### src/rtl/flop_pkg.sv
// Shared types and limits for the flop pipe chain.
// Provides the edge pacing enum and parameter bounds.
package flop_pkg;

  typedef enum logic [1:0] {
    EDGE_NONE,
    EDGE_RISE,
    EDGE_FALL,
    EDGE_BOTH
  } edge_mode_e;

  localparam int MAX_DEPTH = 64;
  localparam int MAX_SYNC  = 4;

endpackage

### src/rtl/edge_sync_detect.sv
// Synchronises evt_src into clk, then decodes edges into a pulse.
// Ports: clk, reset_n, evt_src (async in), evt (1-cycle pulse out).
module edge_sync_detect
  import flop_pkg::*;
#(
  parameter int         SYNC_STAGES = 2,
  parameter edge_mode_e MODE        = EDGE_RISE
) (
  input  logic clk,
  input  logic reset_n,
  input  logic evt_src,
  output logic evt
);

  logic [SYNC_STAGES-1:0] sync_q;
  logic [SYNC_STAGES-1:0] sync_d;
  logic                   dly_q;
  logic                   dly_d;
  logic                   s;

  assign s = sync_q[SYNC_STAGES-1];

  always_comb begin
    sync_d = {sync_q[SYNC_STAGES-2:0], evt_src};
    dly_d  = s;
  end

  always_ff @(posedge clk or negedge reset_n) begin
    if (!reset_n) begin
      sync_q <= '0;
      dly_q  <= 1'b0;
    end else begin
      sync_q <= sync_d;
      dly_q  <= dly_d;
    end
  end

  always_comb begin
    evt = 1'b0;
    case (MODE)
      EDGE_RISE: evt = s & ~dly_q;
      EDGE_FALL: evt = ~s & dly_q;
      EDGE_BOTH: evt = s ^ dly_q;
      default:   evt = 1'b0;
    endcase
  end

endmodule

### src/rtl/flop_pipe_chain.sv
// DEPTH-stage valid/data pipeline with stall, flush and occupancy count.
// Ports: clk, reset_n, evt_src, in_valid/in_data, stall, flush -> adv, out_valid/out_data, count.
module flop_pipe_chain
  import flop_pkg::*;
#(
  parameter int WIDTH       = 32,
  parameter int DEPTH       = 2,
  parameter int EDGE_MODE   = 0,
  parameter int SYNC_STAGES = 2
) (
  input  logic                       clk,
  input  logic                       reset_n,
  input  logic                       evt_src,
  input  logic                       in_valid,
  input  logic [WIDTH-1:0]           in_data,
  input  logic                       stall,
  input  logic                       flush,
  output logic                       adv,
  output logic                       out_valid,
  output logic [WIDTH-1:0]           out_data,
  output logic [$clog2(DEPTH+1)-1:0] count
);

  localparam int         CW   = $clog2(DEPTH + 1);
  localparam edge_mode_e MODE = edge_mode_e'(EDGE_MODE[1:0]);

  if (DEPTH < 1 || DEPTH > MAX_DEPTH) begin : g_bad_depth
    $error("flop_pipe_chain: DEPTH out of range");
  end
  if (SYNC_STAGES < 2 || SYNC_STAGES > MAX_SYNC) begin : g_bad_sync
    $error("flop_pipe_chain: SYNC_STAGES out of range");
  end
  if (EDGE_MODE < 0 || EDGE_MODE > 3) begin : g_bad_mode
    $error("flop_pipe_chain: EDGE_MODE out of range");
  end

  logic evt;

  if (MODE == EDGE_NONE) begin : g_free_run
    logic unused_evt_src;
    assign unused_evt_src = evt_src;
    assign evt = 1'b1;
  end else begin : g_edge
    edge_sync_detect #(
      .SYNC_STAGES (SYNC_STAGES),
      .MODE        (MODE)
    ) u_edge (
      .clk     (clk),
      .reset_n (reset_n),
      .evt_src (evt_src),
      .evt     (evt)
    );
  end

  logic [DEPTH-1:0] valid_q;
  logic [DEPTH-1:0] valid_d;
  logic [WIDTH-1:0] data_q [DEPTH];
  logic [WIDTH-1:0] data_d [DEPTH];
  logic [CW-1:0]    count_q;
  logic [CW-1:0]    count_d;

  // Flush and stall swallow the event outright; nothing is queued.
  assign adv = evt & ~stall & ~flush;

  always_comb begin
    valid_d = valid_q;
    data_d  = data_q;
    count_d = count_q;
    if (flush) begin
      valid_d = '0;
      for (int i = 0; i < DEPTH; i++) begin
        data_d[i] = '0;
      end
      count_d = '0;
    end else if (adv) begin
      for (int i = DEPTH - 1; i > 0; i--) begin
        valid_d[i] = valid_q[i-1];
        data_d[i]  = data_q[i-1];
      end
      valid_d[0] = in_valid;
      data_d[0]  = in_valid ? in_data : '0;
      count_d    = count_q + CW'(in_valid)
                 - CW'(valid_q[DEPTH-1]);
    end
  end

  always_ff @(posedge clk or negedge reset_n) begin
    if (!reset_n) begin
      valid_q <= '0;
      for (int i = 0; i < DEPTH; i++) begin
        data_q[i] <= '0;
      end
      count_q <= '0;
    end else begin
      valid_q <= valid_d;
      data_q  <= data_d;
      count_q <= count_d;
    end
  end

  assign out_valid = valid_q[DEPTH-1];
  assign out_data  = data_q[DEPTH-1];
  assign count     = count_q;

  a_count_pop : assert property (
    @(posedge clk) disable iff (!reset_n)
    count_q == CW'($countones(valid_q))
  );

endmodule

### config.mk
export PLATFORM = ihp-sg13g2
export DESIGN_NAME = flop_pipe_chain
export DESIGN_NICKNAME = d
export VERILOG_FILES = /design/src/rtl/flop_pkg.sv /design/src/rtl/edge_sync_detect.sv /design/src/rtl/flop_pipe_chain.sv
export SDC_FILE = /design/constraint.sdc
export NUM_CORES = 1
export LEC_CHECK = 0
export ABC_AREA = 1
export BUFFER_PORTS_ARGS = -buffer_cell sg13g2_buf_2
export CAP_MARGIN = 20
export CELL_PAD_IN_SITES_DETAIL_PLACEMENT = 0
export CELL_PAD_IN_SITES_GLOBAL_PLACEMENT = 1
export CORE_MARGIN = 25
export CORE_UTILIZATION = 30
export CTS_BUF_LIST = sg13g2_buf_8
export CTS_CLUSTER_SIZE = 7
export DETAILED_ROUTE_END_ITERATION = 8
export GPL_ROUTABILITY_DRIVEN = 1
export MAX_ROUTING_LAYER = Metal4
export PLACE_DENSITY_LB_ADDON = 0.1
export SLEW_MARGIN = 10
export SYNTH_ARGS = -nofsm -noshare
export SYNTH_HDL_FRONTEND = slang
export SYNTH_HIERARCHICAL = 1
export SYNTH_SLANG_ARGS = --single-unit
export TNS_END_PERCENT = 30
### constraint.sdc
create_clock -name clk -period 0.8 [get_ports clk]
set_input_delay 0.08 -clock clk [delete_from_list [all_inputs] [get_ports clk]]
set_output_delay 0.08 -clock clk [all_outputs]
set_load 0.02 [all_outputs]
==> metrics.md, run 1 <==
| Metric | Value |
|---|---|
| Cell area after synthesis | 0.00537 sq mm |
| Gate Count Post-Synth | 335 |
| Number of global-route vias before repair | 2,537 |
| Status | finished, violations left |
| Largest net degree at the start of global routing | 17 |
| Startpoint Class | flop |
| Multi-input gate area | 0.00126 sq mm |
| I/O pins | 74 |
| DR iter-0 viols | 54 |
| DR vias | 2,147 |
| Syn-to-layout area delta | 24.5% |
| Pins over their fanout limit | 1 |
| Placed cell area | 0.00621 sq mm |
| Kind of critical path | reg2reg |
| Maximum VDD drop | 13.4 mV |
| Layout cell share with drive strength beyond 1 | ~28% |
| Gr usage total | 6.49% |
| Post-synth top cells | nand2_1, inv_1, dfrbpq_1 |
| Core area | 0.0171 sq mm |
| Fin. max-slew vios | 0 |
| Post-synth top area share | just over 60% |
| Design Area, Final | roughly 0.0067 sq mm |
| RSZ-0062 raised after global routing | false |
| Metal4 WL post-DR | around 6 um |
| DP HPWL | 8450 um |
| Clock-pin slew on the worst setup and hold paths | 30 ps |
| Fillers | 1,142 |
| Worst Clk Skew | 1.87 ps |
| Reg-to-reg endpoint | count[1]$_DFFE_PN0P_ |
| Yosys warns | 3 |
| Post-synthesis cell type count | 15 |
| Die height | 184 um |
| Global placer's final weighted congestion | 0.625 |
| RR Startpoint | count[0]$_DFFE_PN0P_ |
| Pre-antenna DRT Iters | 3 |
| Post-synth top area cell | dfrbpq_1 |
| Max-cap violations | 0 |
| Die ar. | approximately 0.034 sq mm |
| Sequential fraction of the synthesis area | around 62% |
| Final WL | 10,900 um |
| Num Clock Sinks | 68 |
| Pleak | 676 nW |
| Final antenna-violating net count | 0 |
| Non-filler instance count after layout | 431 |
| Slew HR | 90.1% |
| Mux cell area share after synthesis | 0% |
| Simple-gate share of the synthesized area | 11.2% |
| HP Class | in2reg |
| Largest family of logic cells by synthesized area | buffers and inverters |
| Compound-Gate Fraction of Synth Area | between 10% and 20% |
| Crit path launch | count[0]$_DFFE_PN0P_ |
| Well Taps | 0 |
| Grt total ovfl | 0 |
| CP endpoint kind | flop |
| Final Hold Viols | 0 |
| Vias/cell | 4.98 |
| Setup TNS | 0 ps |
| Syn Nets | 373 |
| Primary FF master, synth | dfrbpq_1 |
| Hold path depth | 3 |
| Critical path endpoint | count[1]$_DFFE_PN0P_ |
| CP Max Fanout | 4 |
| Worst EP arrival | 820 ps |
| Width of the die | about 180 um |
| Reg-to-reg setup timing slack | 90 ps |
| Main area contributors after synthesis | dfrbpq_1, o21ai_1, nand2_1 |
| Register area | 0.00333 sq mm |
| TritonCTS buffer count | 17 |
| Initial antenna violation count | 0 |
| Endpoints failing setup | 0 |
| Final #Nets | roughly 460 |
| ANT cells | 0 |
| Worst-Skew Late Latency | approximately 220 ps |
| Max frequency | 1.41 GHz |
| DR DRC count | 0 |
| FF-to-FF path depth | 7 |
| WL Metal3 | between 5000 and 6000 um |
| Worst path required time | 910 ps |
| Syn Area/Cell | 16.0 sq um |
| Clk root buf | buf_8 |
| Placed Cells | approximately 400 |
| Yosys reg bits | 68 |
| Xor/xnor share of the synthesized area | 0.812% |
| Clock H-tree levels | 4 |
| Cell with the most instances after synthesis | nand2_1 |
| I/O Buffers | 72 |
| Rows | 34 |
| Clock buffer depth | 2 |
| Pwr dens | ~1200 mW/mm^2 |
| Min Clock Period, post-route | 710 ps |
| Starting density of the core | 31.4% |
| Tightest Pin Transition | 249 ps |
| Violated checks | fanout limit |
| Part of the cycle the worst path needs | 88.7% |
| First-pass GRT wire length | between 15,000 and 20,000 um |
| Wire length per cell | 25.4 um |
| CTS tree | built |
| Total Power | 0.00777 W |
| Metal2 Wirelength | a little under 6000 um |
==> placed cells by master, fill, tap and decap left out, types with 2 or more instances in the layout <==
cell type / Yosys / layout
buf_2: 5 / 82
buf_1: 34 / 13
buf_8: 0 / 32
nand3_1: 3 / 3
nand2_2: 1 / 2
dfrbpq_1: 68 / 67
inv_1: 69 / 81
xnor2_1: 2 / 2
buf_4: 7 / 3
nand2_1: 74 / 73
o21ai_1: 67 / 67
==> layer usage <==
layer   vias to the layer above  track usage [%]  part of all wire [%]
Metal2                      920             11.3                    54
Metal1                     1225                -                     -
Metal5                        -                -                     0
Metal4                        0                0                 0.055
Metal3                        2             7.82                    46
==> critical path, stage by stage (launching register included) <==
cell and delay [ps]:
dfrbpq_1 200, inv_1 80, nand2_2 70, nand2_1 40, nand2_1 50, nand2_1 40, nand3_1 80, nand2_1 40
==> area by class of cell <==
cell class | count | area share, %
clock buffers | 17 | 6.00
clock inverters | 12 | 0.978
inverters | 70 | 5.79
multi-input cells | 151 | 18.8
flip-flops and latches | 68 | 49.9
repair buffers | 113 | 18.5
==> repair_timing <==
| action | in CTS | in global routing |
|---|---|---|
| hold buffers | 0 | 0 |
| resized for setup | 0 | 2 |
| setup buffers | 0 | 0 |
| setup endpoints to repair | 0 | 1 |
| hold endpoints to repair | 0 | 0 |
==> where the power goes <==
part,internal (W),switching [W]
Sequential,0.00473,0.0000354
Combinational,0.000200,0.000231
Clock,0.00159,0.000983
==> how the worst min path moves through the flow <==
| stage | to | from | slack [ps] |
|---|---|---|---|
| global placement | data_q[41]$_DFFE_PN0P_ | in_data[9] | 250 |
| CTS | data_q[39]$_DFFE_PN0P_ | in_data[7] | 10 |
| detailed placement | data_q[39]$_DFFE_PN0P_ | in_data[7] | 260 |
| floorplan | count[0]$_DFFE_PN0P_ | reset_n | 180 |
| finish | data_q[39]$_DFFE_PN0P_ | in_data[7] | 20 |
| global route | data_q[37]$_DFFE_PN0P_ | in_data[5] | 5 |
==> state kept, by name (all words and copies together), names as in the netlist <==
| register | cells |
|---|---|
| out_data | 32 |
| count | 2 |
| data_q | 32 |
| valid_q | 2 |
==> metrics by stage <==
stage / utilization, % / hold slack (ps) / worst slack, ps
floorplan: - / 177 / 72.6
global placement: 36.3 / 254 / 17.1
detailed placement: 36.3 / 257 / 5.70
CTS: 39.1 / 12.5 / 53.5
global route: 39.1 / 4.81 / 8.58
finish: 39.1 / 24.6 / 90.3
==> logic make-up after synthesis <==
| kind of cell | after synthesis |
|---|---|
| compound gates | 67 |
| flops | 68 |
| buf+inv | 116 |
| simple gates | 81 |
| xor+xnor | 3 |
Power figures use the tool's default switching activity.
==> run 2: changes to the inputs <==
==> constraint.sdc (replaced) <==
create_clock -name clk -period 0.8 [get_ports clk]
set_input_delay 0.16 -clock clk [delete_from_list [all_inputs] [get_ports clk]]
set_output_delay 0.16 -clock clk [all_outputs]
set_load 0.02 [all_outputs]
==> metrics.md, run 2 (same netlist as run 1, synthesis figures left out) <==
| Metric | Value |
|---|---|
| WL Metal3 | 5020 um (-0.52%) |
| Final #Nets | 465 (+1.3%) |
| Starting density of the core | 31.4% (unchanged) |
| Slew HR | 94.2% (+4.1 points) |
| Gr usage total | 6.29% (-0.19 points) |
| Clock H-tree levels | 4 (unchanged) |
| CP Buf/Inv Count | 3 (+2) |
| Global placer's final weighted congestion | 0.627 (+0.38%) |
| Top layer in use | Metal4 |
| FF-to-FF path depth | 7 (unchanged) |
| Die height | 184 um (unchanged) |
| TritonCTS buffer count | 17 (unchanged) |
| Clock-pin slew on the worst setup and hold paths | 30 ps (about the same) |
| Commonest non-fill, non-tap cell in the layout | inv_1 |
| CTS tree | built |
| Metal4 WL post-DR | 24 um (+300%) |
| Largest net degree at the start of global routing | 17 (unchanged) |
| Clock buffer depth | 2 (unchanged) |
| Core area | 0.0171 sq mm (unchanged) |
| Pwr dens | 1150 mW/mm^2 (-1.2%) |
| I/O Buffers | 72 (unchanged) |
| Status | finished, violations left |
| ANT cells | 0 (unchanged) |
| Violated checks | fanout limit |
| Fin util | 39.7% (+0.61 points) |
| Total Power | 0.00779 W (+0.30%) |
| CP max-delay cell | nor2_2 |
| Well Taps | 0 (unchanged) |
| Hold path depth | 3 (unchanged) |
| Final Hold Viols | 0 (unchanged) |
| Min Clock Period, post-route | 758 ps (+48.0 ps) |
| Number of global-route vias before repair | 2,451 (-3.4%) |
| Max frequency | 1.32 GHz (-6.3%) |
| Maximum VDD drop | 34.3 mV (+160%) |
| Worst EP arrival | 600 ps (-220 ps) |
| Pins over their fanout limit | 1 (unchanged) |
| DR iter-0 viols | 73 (+35%) |
| Kind of critical path | in2out |
| First-pass GRT wire length | 16,500 um (-3.5%) |
| CP endpoint kind | primary output |
| CP Max Fanout | 8 (+4) |
| Worst-Skew Late Latency | 230 ps (about the same) |
| Commonest cells after routing, fill and taps aside | inv_1, buf_2, nand2_1, o21ai_1, dfrbpq_1 |
| HP Class | in2reg |
| Max-cap violations | 0 (unchanged) |
| Max incr delay on CP | 130 ps (-70 ps) |
| Endpoints failing setup | 0 (unchanged) |
| Fillers | 1,117 (-2.2%) |
| Setup Fix Bufs, Post-CTS | 0 (unchanged) |
| Vias/cell | 4.93 (-0.96%) |
| Width of the die | 184 um (unchanged) |
| Pre-antenna DRT Iters | 4 (+1) |
| Layout cell share with drive strength beyond 1 | 28.8% (+0.53 points) |
| Clk root buf | buf_8 |
| Worst path required time | 640 ps (-270 ps) |
| Num Clock Sinks | 68 (unchanged) |
| Tightest Pin Transition | 146 ps (-102 ps) |
| I/O pins | 74 (unchanged) |
| Final antenna-violating net count | 0 (unchanged) |
| Worst Clk Skew | 3.78 ps (+1.91 ps) |
| Part of the cycle the worst path needs | 94.7% (+6.0 points) |
| Fin. max-slew vios | 0 (unchanged) |
| Critical path depth in cells | 4 (-3) |
| DR vias | 2,156 (+0.42%) |
| Syn-to-layout area delta | 26.4% |
| Crit path cell chain | buf_2 > nor2_2 > buf_8 > buf_2 |
| CP delay by family, top | buffers and inverters |
| Wire length per cell | 24.6 um (-2.9%) |
| Cts hold-fix bufs | 0 (unchanged) |
| Die ar. | 0.0338 sq mm (unchanged) |
| DP HPWL | 8400 um (-0.59%) |
| Pleak | 677 nW (about the same) |
| Most frequent CP cell | buf_2 |
| Grt total ovfl | 0 (unchanged) |
| Metal2 Wirelength | 5730 um (-2.8%) |
| Rows | 34 (unchanged) |
| RSZ-0062 raised after global routing | false |
| DR DRC count | 0 (unchanged) |
| Final WL | 10,800 um (-1.6%) |
| Initial antenna violation count | 0 (unchanged) |
| Startpoint Class | primary input |
## run 2: worst min-delay path, stage by stage
cell and delay, ps:
buf_2 60, inv_1 30, o21ai_1 50
## run 2: repair_timing
item                       in CTS  in global routing
setup endpoints to repair       1                  3
pin swaps                       0                  0
gates resized for setup         1                  2
## run 2: metrics by stage
step	hold WS, ps	instance area (sq um)	setup WS (ps)	setup TNS [ps]	cells
after floorplan	257	5370	54.3	0	335
after global placement	274	6300	-78.6	-2910	408
after detailed placement	277	6300	-73.3	-2540	408
after CTS	88.1	6780	12.7	0	437
after global routing	67.8	6780	8.84	0	437
final	102	6780	42.3	0	437
## run 2: power breakdown
group,switching [W],total [W],internal (W)
registers,0.0000348,0.00477,0.00473
logic,0.000232,0.000449,0.000216
clock network,0.000988,0.00258,0.00159
total,0.00126,0.00779,0.00654
## run 2: path summary, 6_finish.rpt
path,start,endpoint,slack [ps]
hold reg to reg,data_q[34]$_DFFE_PN0P_,out_data[2]$_DFFE_PN0P_,280
setup reg to reg,count[0]$_DFFE_PN0P_,count[1]$_DFFE_PN0P_,80
min in group asynchronous,reset_n,out_data[0]$_DFFE_PN0P_,180
setup / recovery,flush,adv,40
max in group asynchronous,reset_n,data_q[51]$_DFFE_PN0P_,360
hold / removal,in_data[7],data_q[39]$_DFFE_PN0P_,100
## run 2: cell type report
type	instances	area, sq um	area share (%)
repair buffers	119	1340	19.8
clock buffers	17	401	5.91
inverters	70	386	5.70
multi-input cells	151	1250	18.5
clock inverters	12	65.3	0.963
flip-flops and latches	68	3330	49.2
## run 2: layer usage
layer	global-route usage (%)	vias to the layer above
Metal1	-	1230
Metal4	0	0
Metal3	7.71	8
Metal2	10.8	918
Metal5	-	-
==> run 3: changes to the inputs <==
--- a/config.mk
+++ b/config.mk
@@ -19,5 +19,5 @@
 export MAX_ROUTING_LAYER = Metal4
 export PLACE_DENSITY_LB_ADDON = 0.1
-export SLEW_MARGIN = 10
+export SLEW_MARGIN = 20
 export SYNTH_ARGS = -nofsm -noshare
 export SYNTH_HDL_FRONTEND = slang
==> constraint.sdc (replaced) <==
create_clock -name clk -period 0.9 [get_ports clk]
set_input_delay 0.18 -clock clk [delete_from_list [all_inputs] [get_ports clk]]
set_output_delay 0.18 -clock clk [all_outputs]
set_load 0.1 [all_outputs]
==> metrics.md, run 3 (same netlist as run 1, synthesis figures left out) <==
| Metric | Value |
|---|---|
| Pre-antenna DRT Iters | 4 (unchanged) |
| Max incr delay on CP | 230 ps (+100 ps) |
| Worst EP arrival | 650 ps (+50 ps) |
| CP max-delay cell | dfrbpq_1 |
| HP Class | in2reg |
| Final #Nets | 458 (-1.5%) |
| Min Clock Period, post-route | about 830 ps |
| Violated checks | fanout limit |
| Width of the die | 184 um (unchanged) |
| Global placer's final weighted congestion | 0.626 (about the same) |
| Wire length per cell | 25.1 um (+1.9%) |
| CP Buf/Inv Count | 1 (-2) |
| Vias/cell | 4.95 (+0.40%) |
| Final Hold Viols | 0 (unchanged) |
| DR iter-0 viols | 47 (-36%) |
| Final WL | 10,800 um (+0.32%) |
| Clock buffer depth | 2 (unchanged) |
| FF-to-FF path depth | 5 (-2) |
| First-pass GRT wire length | 16,700 um (+1.5%) |
| Initial antenna violation count | 0 (unchanged) |
| Clock-pin slew on the worst setup and hold paths | 30 ps (about the same) |
| Placed Cells | 401 (-1.7%) |
| Worst Clk Skew | 2.11 ps (-1.68 ps) |
| Critical path depth in cells | 1 (-3) |
| Pleak | 682 nW (+0.77%) |
| Gr usage total | 6.32% (+0.032 points) |
| ANT cells | 0 (unchanged) |
| Setup Fix Bufs, Post-CTS | 0 (unchanged) |
| Clk root buf | buf_8 |
| DP HPWL | 8310 um (-1.1%) |
| Well Taps | 0 (unchanged) |
| Status | finished, violations left |
| Non-filler instance count after layout | 430 (-1.6%) |
| Setup TNS | 0 ps (unchanged) |
| Max-cap violations | 0 (unchanged) |
| RSZ-0062 raised after global routing | false |
| Multi-input gate area | 0.00125 sq mm (unchanged) |
| Endpoints failing setup | 0 (unchanged) |
| TritonCTS buffer count | 17 (unchanged) |
| I/O Buffers | 72 (unchanged) |
| Worst-Skew Late Latency | 220 ps (about the same) |
| Maximum VDD drop | 13.9 mV (-59%) |
| Die height | 184 um (unchanged) |
| Grt total ovfl | 0 (unchanged) |
| Pwr dens | 1050 mW/mm^2 (-8.3%) |
| Die ar. | 0.0338 sq mm (unchanged) |
| Design Area, Final | 0.00664 sq mm (-2.1%) |
| Largest net degree at the start of global routing | 17 (unchanged) |
| Num Clock Sinks | 68 (unchanged) |
| Commonest non-fill, non-tap cell in the layout | inv_1 |
| Register area | 0.00333 sq mm (-0.11%) |
| Number of global-route vias before repair | 2,394 (-2.3%) |
| CP Max Fanout | 5 (-3) |
| Placed cell area | 0.00615 sq mm (-2.5%) |
| Core area | 0.0171 sq mm (unchanged) |
| Commonest cells after routing, fill and taps aside | inv_1, buf_2, nand2_1, dfrbpq_1, o21ai_1 |
| Final antenna-violating net count | 0 (unchanged) |
| Final WS setup | 66.5 ps (+24.2 ps) |
| Fillers | 1,121 (+0.36%) |
| CTS tree | built |
| Clock H-tree levels | 4 (unchanged) |
| Slew HR | 90.8% (-3.4 points) |
| Starting density of the core | 31.4% (unchanged) |
| DR vias | 2,130 (-1.2%) |
| Max frequency | 1.20 GHz |
| Fin. max-slew vios | 0 (unchanged) |
| Hold_ws | 126 ps (+23.6 ps) |
| Layout cell share with drive strength beyond 1 | 27.0% (-1.9 points) |
| I/O pins | 74 (unchanged) |
| Startpoint Class | flop |
| Worst path required time | 720 ps (+80 ps) |
| Place WS | -2.23 ps (+71.1 ps) |
| Part of the cycle the worst path needs | 92.6% |
| Hold path depth | 3 (unchanged) |
| CP delay by family, top | flip-flops |
| Syn-to-layout area delta | 23.7% |
| Tightest Pin Transition | 231 ps (+85.3 ps) |
| Pins over their fanout limit | 1 (unchanged) |
| Crit path cell chain | buf_4 |
| CP endpoint kind | primary output |
| Kind of critical path | reg2out |
| Rows | 34 (unchanged) |
| DR DRC count | 0 (unchanged) |
[run 3: changes by cell type in the layout (fill, tap and decap cells not counted), moves of 2 or more]
cell      before  now
buf_2         79   76
buf_4         13   11
buf_8         27   25
dfrbpq_1      66   68
dfrbpq_2       2    0
[run 3: where the power goes]
part | switching, W | internal, W
clock | 0.000862 | 0.00141
sequential | 0.0000308 | 0.00420
combinational | 0.000314 | 0.000171
total | 0.00121 | 0.00579
[run 3: timing repair]
action / in CTS / in global routing
hold endpoints to repair: 0 / 0
resized for setup: 2 / 2
setup endpoints to repair: 2 / 2
hold buffers: 0 / 0
[run 3: path summary, 6_finish.rpt]
path	from	to	slack, ps
worst max register to register	valid_q[1]$_DFFE_PN0P_	count[1]$_DFFE_PN0P_	110
worst min register to register	data_q[36]$_DFFE_PN0P_	out_data[4]$_DFFE_PN0P_	280
max in group asynchronous	reset_n	data_q[38]$_DFFE_PN0P_	380
worst min-delay path	in_data[3]	data_q[35]$_DFFE_PN0P_	130
worst max-delay path	count[1]$_DFFE_PN0P_	count[1]	70
min in group asynchronous	reset_n	data_q[57]$_DFFE_PN0P_	300
[run 3: cell type report]
type / count / area share (%)
clock buffer: 17 / 6.04
sequential: 68 / 50.2
timing repair buffer: 112 / 18.1
multi-input combinational: 151 / 18.9
clock inverter: 12 / 0.984
inverter: 70 / 5.82
[run 3: stage by stage]
step,util [%],total power (W)
after floorplan,-,0.00453
after global placement,36.0,0.00476
after global routing,38.8,0.00725
final,38.8,0.00699
after detailed placement,36.0,0.00476
after CTS,38.8,0.00708
[run 3: per-layer routing]
layer	routed length [um]	global-route usage, %	up-vias
Metal1	-	-	1220
Metal3	4850	7.51	6
Metal2	5940	11.1	904
Metal4	8	0	0
Metal5	0	-	-
[run 3: tightest hold or removal path, stage by stage]
cell	delay, ps
buf_2	60
inv_1	30
o21ai_1	50
